[src/rtl/ir_move_scheduler_if.sv]
// Handshake bundle between the main FSM / IR transmitter and the move scheduler.
interface ir_move_scheduler_if;
  logic        start;
  logic [11:0] move_command;
  logic        abort;
  logic        ir_ready;
  logic        ir_send;
  logic [11:0] ir_data;
  logic        busy;
  logic        move_done;
  logic        aborted;
  logic        tx_error;
  logic [3:0]  repeats_sent;
  logic [2:0]  state;

  modport master (
    output start, move_command, abort, ir_ready,
    input  ir_send, ir_data, busy, move_done, aborted, tx_error, repeats_sent, state
  );

  modport slave (
    input  start, move_command, abort, ir_ready,
    output ir_send, ir_data, busy, move_done, aborted, tx_error, repeats_sent, state
  );
endinterface

[src/rtl/ir_move_scheduler.sv]
// IR move scheduler: latches one 12-bit move command, transmits it a fixed
// number of times with idle gaps in between, then times the physical move
// and pulses move_done. abort cancels from any busy state.
module ir_move_scheduler #(
  parameter int unsigned REPEAT_COUNT   = 5,
  parameter int unsigned GAP_CYCLES     = 1000000,
  parameter int unsigned TX_TIMEOUT     = 5000000,
  parameter int unsigned TICKS_PER_UNIT = 27000000,
  parameter int unsigned SETTLE_UNITS   = 1
) (
  input logic                clock,
  input logic                reset_n,
  ir_move_scheduler_if.slave bus
);

  typedef enum logic [2:0] {
    S_IDLE    = 3'd0,
    S_SEND    = 3'd1,
    S_WAIT_TX = 3'd2,
    S_GAP     = 3'd3,
    S_MOVE    = 3'd4,
    S_DONE    = 3'd5
  } state_t;

  // One shared counter serves the TX timeout, the gap and the per-unit ticks;
  // it only ever needs to reach the largest of the three limits minus one.
  localparam int unsigned MAX_AB  = (TX_TIMEOUT > GAP_CYCLES) ? TX_TIMEOUT : GAP_CYCLES;
  localparam int unsigned CNT_MAX = (MAX_AB > TICKS_PER_UNIT) ? MAX_AB : TICKS_PER_UNIT;
  localparam int          CNT_W   = (CNT_MAX < 2) ? 1 : $clog2(CNT_MAX);

  state_t             state_q, state_d;
  logic [CNT_W-1:0]   cnt_q, cnt_d;
  logic [31:0]        cnt_ext;
  logic [8:0]         units_q, units_d;
  logic               seen_low_q, seen_low_d;
  logic [3:0]         rep_q, rep_d, rep_inc;
  logic [11:0]        data_q, data_d;
  logic               tx_err_q, tx_err_d;
  logic               send_q, send_d;
  logic               aborted_q, aborted_d;
  logic               done_q, busy_q;
  logic               tx_end;

  assign cnt_ext = 32'(cnt_q);

  // State register.
  // NOTE: clocked state uses non-blocking assignments so every flop samples
  // pre-edge values regardless of statement order.
  always_ff @(posedge clock or negedge reset_n) begin
    if (!reset_n) state_q <= S_IDLE;
    else          state_q <= state_d;
  end

  // Next-state and next-output decode; abort in any busy state has priority.
  always_comb begin
    // NOTE: every combinational output gets a default first, so no path
    // through the case leaves a signal unassigned and infers a latch.
    state_d    = state_q;
    cnt_d      = cnt_q;
    units_d    = units_q;
    seen_low_d = seen_low_q;
    rep_d      = rep_q;
    tx_err_d   = tx_err_q;
    data_d     = data_q;
    send_d     = 1'b0;
    aborted_d  = 1'b0;
    tx_end     = 1'b0;
    rep_inc    = rep_q + 4'd1;
    if ((state_q != S_IDLE) && bus.abort) begin
      state_d   = S_IDLE;
      aborted_d = 1'b1;
    end else begin
      case (state_q)
        S_IDLE: begin
          if (bus.start && !bus.abort) begin
            data_d   = bus.move_command;
            rep_d    = 4'd0;
            tx_err_d = 1'b0;
            cnt_d    = '0;
            state_d  = S_SEND;
          end
        end
        S_SEND: begin
          if (bus.ir_ready) begin
            send_d     = 1'b1;
            cnt_d      = '0;
            seen_low_d = 1'b0;
            state_d    = S_WAIT_TX;
          end
        end
        S_WAIT_TX: begin
          // A transmission is complete once ready has gone low and come back.
          if (seen_low_q && bus.ir_ready) begin
            tx_end = 1'b1;
          end else if (cnt_ext + 32'd1 >= TX_TIMEOUT) begin
            tx_end   = 1'b1;
            tx_err_d = 1'b1;
          end else begin
            cnt_d = cnt_q + CNT_W'(1);
            if (!bus.ir_ready) seen_low_d = 1'b1;
          end
          if (tx_end) begin
            rep_d = rep_inc;
            cnt_d = '0;
            if (rep_inc == 4'(REPEAT_COUNT)) begin
              units_d = 9'(data_q[11:8]) + 9'(data_q[7:0]) + 9'(SETTLE_UNITS);
              state_d = S_MOVE;
            end else begin
              state_d = S_GAP;
            end
          end
        end
        S_GAP: begin
          if (cnt_ext + 32'd1 >= GAP_CYCLES) begin
            cnt_d   = '0;
            state_d = S_SEND;
          end else begin
            cnt_d = cnt_q + CNT_W'(1);
          end
        end
        S_MOVE: begin
          if (units_q == 9'd0) begin
            state_d = S_DONE;
          end else if (cnt_ext + 32'd1 >= TICKS_PER_UNIT) begin
            cnt_d   = '0;
            units_d = units_q - 9'd1;
            if (units_q == 9'd1) state_d = S_DONE;
          end else begin
            cnt_d = cnt_q + CNT_W'(1);
          end
        end
        S_DONE:  state_d = S_IDLE;
        default: state_d = S_IDLE;
      endcase
    end
  end

  // Datapath and registered outputs.
  always_ff @(posedge clock or negedge reset_n) begin
    if (!reset_n) begin
      cnt_q      <= '0;
      units_q    <= 9'd0;
      seen_low_q <= 1'b0;
      rep_q      <= 4'd0;
      data_q     <= 12'd0;
      tx_err_q   <= 1'b0;
      send_q     <= 1'b0;
      aborted_q  <= 1'b0;
      done_q     <= 1'b0;
      busy_q     <= 1'b0;
    end else begin
      cnt_q      <= cnt_d;
      units_q    <= units_d;
      seen_low_q <= seen_low_d;
      rep_q      <= rep_d;
      data_q     <= data_d;
      tx_err_q   <= tx_err_d;
      send_q     <= send_d;
      aborted_q  <= aborted_d;
      done_q     <= (state_d == S_DONE);
      busy_q     <= (state_d != S_IDLE);
    end
  end

  assign bus.ir_send      = send_q;
  assign bus.ir_data      = data_q;
  assign bus.busy         = busy_q;
  assign bus.move_done    = done_q;
  assign bus.aborted      = aborted_q;
  assign bus.tx_error     = tx_err_q;
  assign bus.repeats_sent = rep_q;
  assign bus.state        = state_q;

endmodule

[src/flat_wrapper.sv]
// flat-port wrapper written by rule: the top's interface ports become plain ports
module ir_move_scheduler_flat 
#(
  parameter int unsigned REPEAT_COUNT   = 5,
  parameter int unsigned GAP_CYCLES     = 1000000,
  parameter int unsigned TX_TIMEOUT     = 5000000,
  parameter int unsigned TICKS_PER_UNIT = 27000000,
  parameter int unsigned SETTLE_UNITS   = 1
)
  (clock, reset_n, bus_start, bus_move_command, bus_abort, bus_ir_ready, bus_ir_send, bus_ir_data, bus_busy, bus_move_done, bus_aborted, bus_tx_error, bus_repeats_sent, bus_state);
  ir_move_scheduler_if bus_i ();
  input logic clock;
  input logic reset_n;
  input wire logic [$bits(bus_i.start)-1:0] bus_start;
  input wire logic [$bits(bus_i.move_command)-1:0] bus_move_command;
  input wire logic [$bits(bus_i.abort)-1:0] bus_abort;
  input wire logic [$bits(bus_i.ir_ready)-1:0] bus_ir_ready;
  output wire logic [$bits(bus_i.ir_send)-1:0] bus_ir_send;
  output wire logic [$bits(bus_i.ir_data)-1:0] bus_ir_data;
  output wire logic [$bits(bus_i.busy)-1:0] bus_busy;
  output wire logic [$bits(bus_i.move_done)-1:0] bus_move_done;
  output wire logic [$bits(bus_i.aborted)-1:0] bus_aborted;
  output wire logic [$bits(bus_i.tx_error)-1:0] bus_tx_error;
  output wire logic [$bits(bus_i.repeats_sent)-1:0] bus_repeats_sent;
  output wire logic [$bits(bus_i.state)-1:0] bus_state;
  assign bus_i.start = bus_start;
  assign bus_i.move_command = bus_move_command;
  assign bus_i.abort = bus_abort;
  assign bus_i.ir_ready = bus_ir_ready;
  assign bus_ir_send = bus_i.ir_send;
  assign bus_ir_data = bus_i.ir_data;
  assign bus_busy = bus_i.busy;
  assign bus_move_done = bus_i.move_done;
  assign bus_aborted = bus_i.aborted;
  assign bus_tx_error = bus_i.tx_error;
  assign bus_repeats_sent = bus_i.repeats_sent;
  assign bus_state = bus_i.state;
  ir_move_scheduler #(.REPEAT_COUNT(REPEAT_COUNT), .GAP_CYCLES(GAP_CYCLES), .TX_TIMEOUT(TX_TIMEOUT), .TICKS_PER_UNIT(TICKS_PER_UNIT), .SETTLE_UNITS(SETTLE_UNITS)) u_core (.clock(clock), .reset_n(reset_n), .bus(bus_i));
endmodule
[config.mk]
export PLATFORM = ihp-sg13g2
export DESIGN_NAME = ir_move_scheduler_flat
export DESIGN_NICKNAME = d
export VERILOG_FILES = /design/src/rtl/ir_move_scheduler_if.sv /design/src/rtl/ir_move_scheduler.sv /design/src/flat_wrapper.sv
export SDC_FILE = /design/constraint.sdc
export NUM_CORES = 1
export LEC_CHECK = 0
export CELL_PAD_IN_SITES_DETAIL_PLACEMENT = 1
export CELL_PAD_IN_SITES_GLOBAL_PLACEMENT = 2
export CORE_AREA = 24 24 146 149
export DETAILED_ROUTE_END_ITERATION = 6
export DIE_AREA = 0 0 170 173
export DONT_BUFFER_PORTS = 1
export PLACE_DENSITY_LB_ADDON = 0.1
export REMOVE_ABC_BUFFERS = 1
export SYNTH_ARGS = -nofsm -noshare
export SYNTH_HDL_FRONTEND = slang
export SYNTH_SLANG_ARGS = --single-unit
[constraint.sdc]
create_clock -name clock -period 2.45 [get_ports clock]
set_input_delay 0.49 -clock clock [delete_from_list [all_inputs] [get_ports clock]]
set_output_delay 0.49 -clock clock [all_outputs]
set_load 0.02 [all_outputs]
==> results.yml, run 1 <==
clock_network:
  cts_max_level: 4
  cts_root_buf: "buf_4"
  cts_setup_buffers: 0
  cts_tree: "done"
  path_clk_slew_ps: 30
  cts.sinks: 59
  clk_latency_ps: 330
  cts_buffer_depth: 2
  hold_buffers: 0
  numCtsBuffers: 17
  cts_resized: 0
global_route:
  overflow: 0
  grt_pass1_vias: 3133
  antenna_found_initial: 0
  grt_first_pass_wirelength_um: 21000
  grtUsageTotal: 0.0625
  grt_max_degree: 60
pwr:
  p_sw_mw: 0.961
  p_per_area_nw_per_um2: 502
  totalPowerFinal_mw: 3.40
  p_int_mw: 2.44
  ir_drop_uv: 6330
  power_frac_comb: 0.215
  clockPowerShare: 0.231
  seq_power_share: 0.553
  swShare: 0.283
  leakage_nw: 488
sta:
  finalClockSkew_ps: 3.90
  drv_fanout: 1
  fmax_mhz: 465
  hold_viol_final: 0
  drv_slew: 0
  finalCritPeriodShare: 0.877
  period_needed_ps: 2150
  worstMarginPinSlew_ps: 422
  setup_viol: 0
  slew_headroom: 0.832
  fin_setup_tns_ps: 0
  hold_slack_ps: 236
  rsz0062_at_grt: "false"
yosys:
  ys.flop_type: "dfrbpq_1"
  synthTopCellsByArea: "dfrbpq_1 44%, xnor2_1 5.1%, o21ai_1 4.8%"
  synth_top_cell_area_share: 0.439
  synth.distinct_cells: 36
  yosys.area.top_type: "dfrbpq_1"
  yosysMostFrequentCell: "dfrbpq_1"
  ys_ff_latch: 59
  yosys-top-cells-count: "59 x dfrbpq_1, 41 x nor2_1, 35 x o21ai_1, 28 x a21oi_1, 27 x nand2_1"
  yosysWarnings: 1
  seq_area_frac_synth: 0.439
  syn_avg_cell_area_um2: 15.5
  mappedNetlistArea_um2: 6580
  postSynthCellCount: 424
run:
  max-cap-violations: 0
floorplanning:
  core_area_um2: 14700
  num_rows: 32
  tapCellCount: 0
  die_y_um: 173
  die_w_um: 170
  start_util: 0.446
  io_pins: 41
  dieArea_um2: 29400
run_status:
  violations: "fanout limit"
  status: "complete, but fails checks"
worst_setup_path:
  worst-r2r-setup-slack_ps: 300
  path_class: "flop to flop"
  worstPathMaxFanout: 8
  end_kind: "flop"
  r2r_start: "u_core.cnt_q[3]$_DFFE_PN0P_"
  slowest_delay_ps: 320
  crit_chain: "nand4_1, nor3_2, nand4_1, a221oi_1, o21ai_1, o21ai_1, nor2_2, buf_1, nor2_1"
  worstSetupStartpointType: "flop"
  slowest_stage: "nand4_1"
  critPathArrivalTime_ps: 2350
  worst_r2r_path_depth: 9
  timing.rr.end: "u_core.cnt_q[8]$_DFFE_PN0P_"
  crit_required_ps: 2650
layout:
  antenna_cells: 0
  finalNonFillerCells: 436
  syn2layout_area_growth_pct: 3.01
  fill_cells: 1031
  layout.nets: 450
  drive_above_1_share: 0.0780
min_path:
  holdPathStages: 1
  hold_end: "u_core.bus.busy$_DFF_PN0_"
  hold_path_class: "input pin to flop"
  hp-start: "bus_abort"
placement:
  gp_congestion: 0.503
  portBuffers: 0
  place_inst: 409
  dp_hpwl_um: 9950
route:
  viasPerCell: 6.62
  drtPass1Iterations: 4
  final_antenna_net_count: 0
  drt_iter0_markers: 146
  wl_um: 13000
  drt-wirelength-per-cell_um: 29.9
  vias: 2885
  drcViolationCount: 0
area by class of cell:
| class | instances | area, um^2 | area share |
|---|---|---|---|
| clock buffer | 17 | 392 | 0.0578 |
| timing repair buffer | 22 | 161 | 0.0238 |
| clock inverter | 5 | 27.2 | 0.00402 |
| sequential | 59 | 2890 | 0.427 |
| inverter | 21 | 114 | 0.0169 |
| multi-input combinational | 312 | 3190 | 0.471 |
worst max path at each step:
| stage | start | to | slack [ps] | depth (start not counted) |
|---|---|---|---|---|
| 3_3_place_gp | u_core.cnt_q[2]$_DFFE_PN0P_ | u_core.units_q[7]$_DFFE_PN0P_ | 380 | 9 |
| 2_1_floorplan | u_core.cnt_q[3]$_DFFE_PN0P_ | u_core.units_q[3]$_DFFE_PN0P_ | 520 | 8 |
| 6_report | u_core.cnt_q[3]$_DFFE_PN0P_ | u_core.cnt_q[8]$_DFFE_PN0P_ | 300 | 9 |
| 3_5_place_dp | u_core.cnt_q[2]$_DFFE_PN0P_ | u_core.units_q[7]$_DFFE_PN0P_ | 220 | 9 |
| 5_1_grt | u_core.cnt_q[3]$_DFFE_PN0P_ | u_core.cnt_q[11]$_DFFE_PN0P_ | 40 | 9 |
| 4_1_cts | u_core.cnt_q[3]$_DFFE_PN0P_ | u_core.units_q[7]$_DFFE_PN0P_ | 200 | 9 |
critical path: cells and delay by family, from the launching register on:
| family | cells | cell delay [ps] |
|---|---|---|
| buf+inv | 1 | 210 |
| simple gates | 5 | 1000 |
| flops | 1 | 230 |
| compound gates | 3 | 580 |
cells by family (layout without fill, tap and decap cells):
group,Yosys count,count (layout),share of synthesized area
flops,59,59,0.439
simple gates,191,191,0.269
mux,10,10,0.0276
buf+inv,53,65,0.0756
xor+xnor,33,33,0.0728
compound gates,78,78,0.116
power by group through the flow:
stage	registers, mW	clock network (mW)	logic [mW]
after floorplan	1.85	0	0.540
after global placement	1.91	0	0.736
after detailed placement	1.91	0	0.741
after CTS	1.90	0.805	0.746
after global routing	1.92	0.855	0.832
final	1.88	0.787	0.733
cell usage in the layout, fill, tap and decap left out, types with 12 or more instances in the layout:
| cell | instances |
|---|---|
| o21ai_1 | 35 |
| buf_8 | 16 |
| dfrbpq_1 | 59 |
| xnor2_1 | 23 |
| buf_1 | 21 |
| a21oi_1 | 28 |
| nand2_1 | 27 |
| nor2_1 | 41 |
| inv_1 | 26 |
| nand3_1 | 21 |
| and2_1 | 14 |
| nor4_1 | 12 |
| nand4_1 | 14 |
layer usage:
metal   global-route usage  vias to the layer above  wire (um)
Metal1                   -                     1521          -
Metal2               0.140                     1325       6400
Metal3               0.112                       35       6360
Metal4                   0                        4        230
Metal5                   0                        -         40
sequential cells by signal, summed over array words and instances, names as in the netlist, 3 cells and up:
name / count
u_core.units_q: 9
u_core.bus.state: 3
u_core.bus.ir_data: 12
u_core.cnt_q: 25
u_core.bus.repeats_sent: 4
metrics by stage:
step	cell area [um^2]	util	worst slack, ps
after global placement	6320	0.429	381
after floorplan	6200	-	516
final	6780	0.460	300
after global routing	6780	0.460	37.4
after CTS	6740	0.457	203
after detailed placement	6320	0.429	218
Power figures use the tool's default switching activity.
==> inputs of run 2 (changes only) <==
--- a/config.mk
+++ b/config.mk
@@ -7,10 +7,11 @@
 export LEC_CHECK = 0
 export CELL_PAD_IN_SITES_DETAIL_PLACEMENT = 1
 export CELL_PAD_IN_SITES_GLOBAL_PLACEMENT = 2
-export CORE_AREA = 24 24 146 149
+export CORE_AREA = 24 24 151 154
 export DETAILED_ROUTE_END_ITERATION = 6
-export DIE_AREA = 0 0 170 173
+export DIE_AREA = 0 0 175 178
 export DONT_BUFFER_PORTS = 1
+export GPL_ROUTABILITY_DRIVEN = 1
 export PLACE_DENSITY_LB_ADDON = 0.1
 export REMOVE_ABC_BUFFERS = 1
 export SYNTH_ARGS = -nofsm -noshare
==> constraint.sdc (replaced) <==
create_clock -name clock -period 2 [get_ports clock]
set_input_delay 0.4 -clock clock [delete_from_list [all_inputs] [get_ports clock]]
set_output_delay 0.4 -clock clock [all_outputs]
set_load 0.02 [all_outputs]
==> run 2 against run 1 <==
Effect of this change:
- the flow still finishes with violations (fanout limit)
- cell count is 4.4% higher
- largest cell class unchanged
- highest routed layer is now Metal4
- final area rose by 2.5%
- combinational power is 28% higher
- global-route usage shrank 0.056 points
- clock power is 24% higher
- utilization fell by 2.0 points
- die area is 5.9% higher
- sequential power up 21%
- first-iteration DRC count decreased by 4.1%
- clock-buffer cell count unchanged
- hold slack lost 110 ps
==> results.yml, run 2 (same netlist as run 1, synthesis figures left out) <==
run_status:
  status: "complete, but fails checks"
  violations: "fanout limit"
min_path:
  hold_path_class: "input pin to flop"
global_route:
  grt_first_pass_wirelength_um: 21700
  overflow: 0
  grtUsageTotal: 0.0619
  grt_max_degree: 60
  antenna_found_initial: 0
  grt_pass1_vias: 3211
placement:
  place_inst: 429
  dpl_worst_slack_ps: 47.9
  dp_hpwl_um: 10300
  gp_congestion: 0.495
  portBuffers: 0
sta:
  period_needed_ps: 1820
  slew_headroom: 0.865
  fin_setup_tns_ps: 0
  finalClockSkew_ps: 4.25
  drv_fanout: 1
  setup_viol: 0
  finalCritPeriodShare: 0.911
  drv_slew: 0
  fmax_mhz: 549
  rsz0062_at_grt: "false"
  hold_viol_final: 0
  fin_ws_ps: 178
  worstMarginPinSlew_ps: 338
route:
  final_antenna_net_count: 0
  drtPass1Iterations: 6
  drt_iter0_markers: 140
  viasPerCell: 6.41
  drt-wirelength-per-cell_um: 29.8
  drcViolationCount: 0
  vias: 2917
  wl_um: 13600
worst_setup_path:
  worstPathMaxFanout: 8
  worstSetupStartpointType: "flop"
  critPathArrivalTime_ps: 2030
  crit_required_ps: 2200
  end_kind: "flop"
  path_class: "flop to flop"
  worst-r2r-setup-slack_ps: 180
floorplanning:
  die_y_um: 178
  io_pins: 41
  dieArea_um2: 31200
  die_w_um: 175
  num_rows: 33
  start_util: 0.416
  core_area_um2: 15800
  tapCellCount: 0
layout:
  antenna_cells: 0
  fin_util: 0.439
  drive_above_1_share: 0.0857
  fill_cells: 1104
  finalNonFillerCells: 455
  regMostFlops: "u_core.cnt_q"
  largest_reg_flops: 25
  final_common_cell: "dfrbpq_1"
  layout.nets: 469
  layout_common_cells: "59 x dfrbpq_1, 41 x nor2_1, 36 x buf_1, 35 x o21ai_1, 28 x a21oi_1"
  syn2layout_area_growth_pct: 5.54
clock_network:
  cts.sinks: 59
  hold_buffers: 0
  numCtsBuffers: 17
  clk_latency_ps: 330
  cts_buffer_depth: 2
  path_clk_slew_ps: 30
  cts_tree: "done"
  cts_root_buf: "buf_4"
  cts_max_level: 4
pwr:
  totalPowerFinal_mw: 4.20
  p_per_area_nw_per_um2: 604
  ir_drop_uv: 9770
  leakage_nw: 545
run:
  max-cap-violations: 0
==> run 2: changes by cell type in the layout (fill, tap and decap cells not counted) <==
cell	delta
buf_2	+2
buf_1	+15
nor4_2	+1
nor4_1	-1
buf_4	+2
==> run 2: power breakdown <==
part	internal (mW)	switching, mW
registers	2.00	0.281
clock network	0.610	0.366
logic	0.399	0.541
==> run 2: critical path, stage by stage, from the launching register on <==
cell and delay [ps]:
dfrbpq_1 210, nand4_1 230, nor3_2 170, buf_1 160, a21oi_1 100, o21ai_1 110
o21ai_1 80, buf_2 110, o21ai_1 130, buf_1 140, buf_4 130, o21ai_1 80
o21ai_1 40
==> run 2: area by class of cell <==
cell class                      count  area, um^2  area share
Clock buffer                       17         392      0.0564
Sequential cell                    59        2890       0.416
Timing Repair Buffer               41         318      0.0457
Inverter                           21         114      0.0165
Clock inverter                      5        27.2     0.00392
Multi-Input combinational cell    312        3200       0.461
==> run 2: worst paths after layout <==
| kind | end | startpoint | depth (start not counted) |
|---|---|---|---|
| worst max-delay path | u_core.units_q[8]$_DFFE_PN0P_ | u_core.cnt_q[0]$_DFFE_PN0P_ | 12 |
| worst min-delay path | u_core.bus.busy$_DFF_PN0_ | bus_abort | 1 |
| worst max register to register | u_core.units_q[8]$_DFFE_PN0P_ | u_core.cnt_q[0]$_DFFE_PN0P_ | 12 |
| worst min register to register | u_core.units_q[6]$_DFFE_PN0P_ | u_core.units_q[6]$_DFFE_PN0P_ | 2 |
| max in group asynchronous | u_core.cnt_q[0]$_DFFE_PN0P_ | reset_n | 0 |
| min in group asynchronous | u_core.bus.repeats_sent[3]$_DFFE_PN0P_ | reset_n | 0 |
==> run 2: timing repair <==
| item | CTS | global route |
|---|---|---|
| endpoints found under the setup margin | 0 | 35 |
| hold endpoints to repair | 0 | 0 |
| setup buffers | 0 | 4 |
| resized for setup | 0 | 1 |
==> run 2: through the flow <==
step           hold WS (ps)  area (um^2)
2_1_floorplan           268         6200
3_3_place_gp            289         6480
3_5_place_dp            292         6480
4_1_cts                 119         6890
5_1_grt                 102         6940
6_report                125         6940
==> run 2: routing by layer <==
layer | wire length (um) | up-vias | track usage
Metal1 | - | 1565 | -
Metal2 | 6880 | 1332 | 0.146
Metal3 | 6580 | 20 | 0.106
Metal4 | 108 | 0 | 0
Metal5 | 0 | - | 0
==> inputs of run 3 (changes only) <==
--- a/config.mk
+++ b/config.mk
@@ -7,9 +7,9 @@
 export LEC_CHECK = 0
 export CELL_PAD_IN_SITES_DETAIL_PLACEMENT = 1
 export CELL_PAD_IN_SITES_GLOBAL_PLACEMENT = 2
-export CORE_AREA = 24 24 151 154
+export CORE_AREA = 24 24 163 166
 export DETAILED_ROUTE_END_ITERATION = 6
-export DIE_AREA = 0 0 175 178
+export DIE_AREA = 0 0 187 190
 export DONT_BUFFER_PORTS = 1
 export GPL_ROUTABILITY_DRIVEN = 1
 export PLACE_DENSITY_LB_ADDON = 0.1
==> run 3 against run 2 <==
Effect of this change:
- the flow still finishes with violations (fanout limit)
- global-route usage fell by 0.65 points
- clock power rose by 71%
- worst setup slack got worse by 9.6 ps
- wire length rose by 3.4%
- combinational power rose by 3.7%
- utilization fell by 5.4 points
- first-iteration DRC count fell by 14%
- clock-buffer cell count did not move
- clock skew rose by 4.5 ps
- fmax fell by 0.53%
- sequential power barely moved
- critical path type unchanged
- largest power group unchanged
==> results.yml, run 3 (same netlist as run 1, synthesis figures left out) <==
route:
  vias: 3001
  wl_um: 14000
  drcViolationCount: 0
  viasPerCell: 6.73
  final_antenna_net_count: 0
  drt-wirelength-per-cell_um: 31.4
  drt_iter0_markers: 120
  drtPass1Iterations: 4
pwr:
  clockPowerShare: 0.339
  ir_drop_uv: 19900
  p_per_area_nw_per_um2: 678
  p_int_mw: 3.63
  seq_power_share: 0.464
  p_sw_mw: 1.30
  swShare: 0.264
  leakage_nw: 729
  power_frac_comb: 0.198
sta:
  fmax_mhz: 546
  rsz0062_at_grt: "false"
  fin_setup_tns_ps: 0
  finalClockSkew_ps: 8.71
  drv_fanout: 1
  finalCritPeriodShare: 0.916
  period_needed_ps: 1830
  slew_headroom: 0.849
  worstMarginPinSlew_ps: 379
  fin_ws_ps: 168
  drv_slew: 0
  hold_viol_final: 0
  setup_viol: 0
layout:
  syn2layout_area_growth_pct: 10.5
  layout_common_cells: "58 x dfrbpq_1, 41 x nor2_1, 35 x o21ai_1, 28 x a21oi_1, 27 x nand2_1"
  regMostFlops: "u_core.cnt_q"
  fin_util: 0.385
  layout.nets: 460
  drive_above_1_share: 0.0919
  largest_reg_flops: 25
  antenna_cells: 0
  final_common_cell: "dfrbpq_1"
clock_network:
  clk_latency_ps: 290
  hold_buffers: 0
  cts_buffer_depth: 2
  cts_max_level: 4
  cts.sinks: 59
  cts_tree: "done"
  cts_root_buf: "buf_8"
  numCtsBuffers: 17
  path_clk_slew_ps: 30
global_route:
  grt_pass1_vias: 3307
  top_usage_layer: "Metal2"
  overflow: 0
  grtUsageTotal: 0.0554
  use_metal4: 0
  metal3_usage: 0.0941
  antenna_found_initial: 0
  gr-usage-metal2: 0.131
  grt_first_pass_wirelength_um: 22200
  grt_max_degree: 60
placement:
  portBuffers: 0
  gp_congestion: 0.497
  dpl_worst_slack_ps: 142
  dp_hpwl_um: 10500
worst_setup_path:
  worstSetupStartpointType: "flop"
  cp_common_cell: "o21ai_1"
  path_class: "flop to flop"
  worst_r2r_path_depth: 10
  r2r_start: "u_core.cnt_q[16]$_DFFE_PN0P_"
  worstPathMaxFanout: 7
  crit_family: "simple AND/OR/NAND/NOR gates"
  path_buf_inv: 2
  slowest_stage: "nor4_1"
  timing.rr.end: "u_core.units_q[4]$_DFFE_PN0P_"
  crit_required_ps: 2170
  slowest_delay_ps: 330
  crit_chain: "and4_1, nand2_1, nor4_1, nor3_1, nor3_1, o21ai_1, buf_4, buf_1, o21ai_1, o21ai_1"
  critPathArrivalTime_ps: 2000
  end_kind: "flop"
  worst-r2r-setup-slack_ps: 170
floorplanning:
  tapCellCount: 0
  start_util: 0.349
  die_y_um: 190
  die_w_um: 187
  num_rows: 36
  core_area_um2: 18900
  dieArea_um2: 35500
  io_pins: 41
min_path:
  hold_end: "u_core.bus.busy$_DFF_PN0_"
  holdPathStages: 1
  hold_path_class: "input pin to flop"
  hp-start: "bus_abort"
run_status:
  status: "complete, but fails checks"
  violations: "fanout limit"
run:
  max-cap-violations: 0
==> run 3: how the worst max path moves through the flow <==
stage | from | to | slack, ps | depth (start not counted)
after floorplan | u_core.cnt_q[3]$_DFFE_PN0P_ | u_core.units_q[3]$_DFFE_PN0P_ | 70 | 8
after global placement | u_core.cnt_q[10]$_DFFE_PN0P_ | u_core.units_q[8]$_DFFE_PN0P_ | 220 | 11
after detailed placement | u_core.cnt_q[2]$_DFFE_PN0P_ | u_core.units_q[2]$_DFFE_PN0P_ | 140 | 12
after CTS | u_core.cnt_q[3]$_DFFE_PN0P_ | u_core.units_q[4]$_DFFE_PN0P_ | 140 | 12
after global routing | u_core.cnt_q[10]$_DFFE_PN0P_ | u_core.units_q[4]$_DFFE_PN0P_ | 1 | 11
final | u_core.cnt_q[16]$_DFFE_PN0P_ | u_core.units_q[4]$_DFFE_PN0P_ | 170 | 10
==> run 3: layout make-up <==
class | instances | area, um^2
Fill cell | 1317 | 11600
Multi-Input combinational cell | 312 | 3190
Sequential cell | 59 | 2890
Clock buffer | 17 | 749
Timing Repair Buffer | 32 | 294
Inverter | 21 | 114
Clock inverter | 5 | 27.2
==> run 3: per-stage QoR <==
| step | hold slack [ps] | cell area (um^2) | cells | power [mW] |
|---|---|---|---|---|
| after global placement | 282 | 6470 | 423 | 3.29 |
| after CTS | 183 | 7250 | 445 | 5.01 |
| after detailed placement | 288 | 6470 | 423 | 3.31 |
| final | 193 | 7270 | 446 | 4.93 |
| after floorplan | 268 | 6200 | 392 | 2.93 |
| after global routing | 168 | 7270 | 446 | 5.19 |
==> run 3: per-layer routing <==
metal | part of all wire | wire length (um) | vias to the layer above
Metal1 | - | - | 1542
Metal2 | 0.52 | 7300 | 1423
Metal3 | 0.47 | 6530 | 36
Metal4 | 0.013 | 184 | 0
Metal5 | 0 | 0 | -
==> run 3: power by group through the flow <==
stage	Clock (mW)	Combinational (mW)	Sequential [mW]
5_1_grt	1.76	1.10	2.33
3_5_place_dp	0	0.994	2.31
6_report	1.67	0.975	2.29
3_3_place_gp	0	0.981	2.31
4_1_cts	1.71	0.998	2.30
2_1_floorplan	0	0.662	2.27
==> run 3: repair_timing <==
item                                   in CTS  in global routing
endpoints found under the hold margin       0                  0
setup endpoints to repair                   0                  3
resized for setup                           0                  3
setup buffers                               0                  1
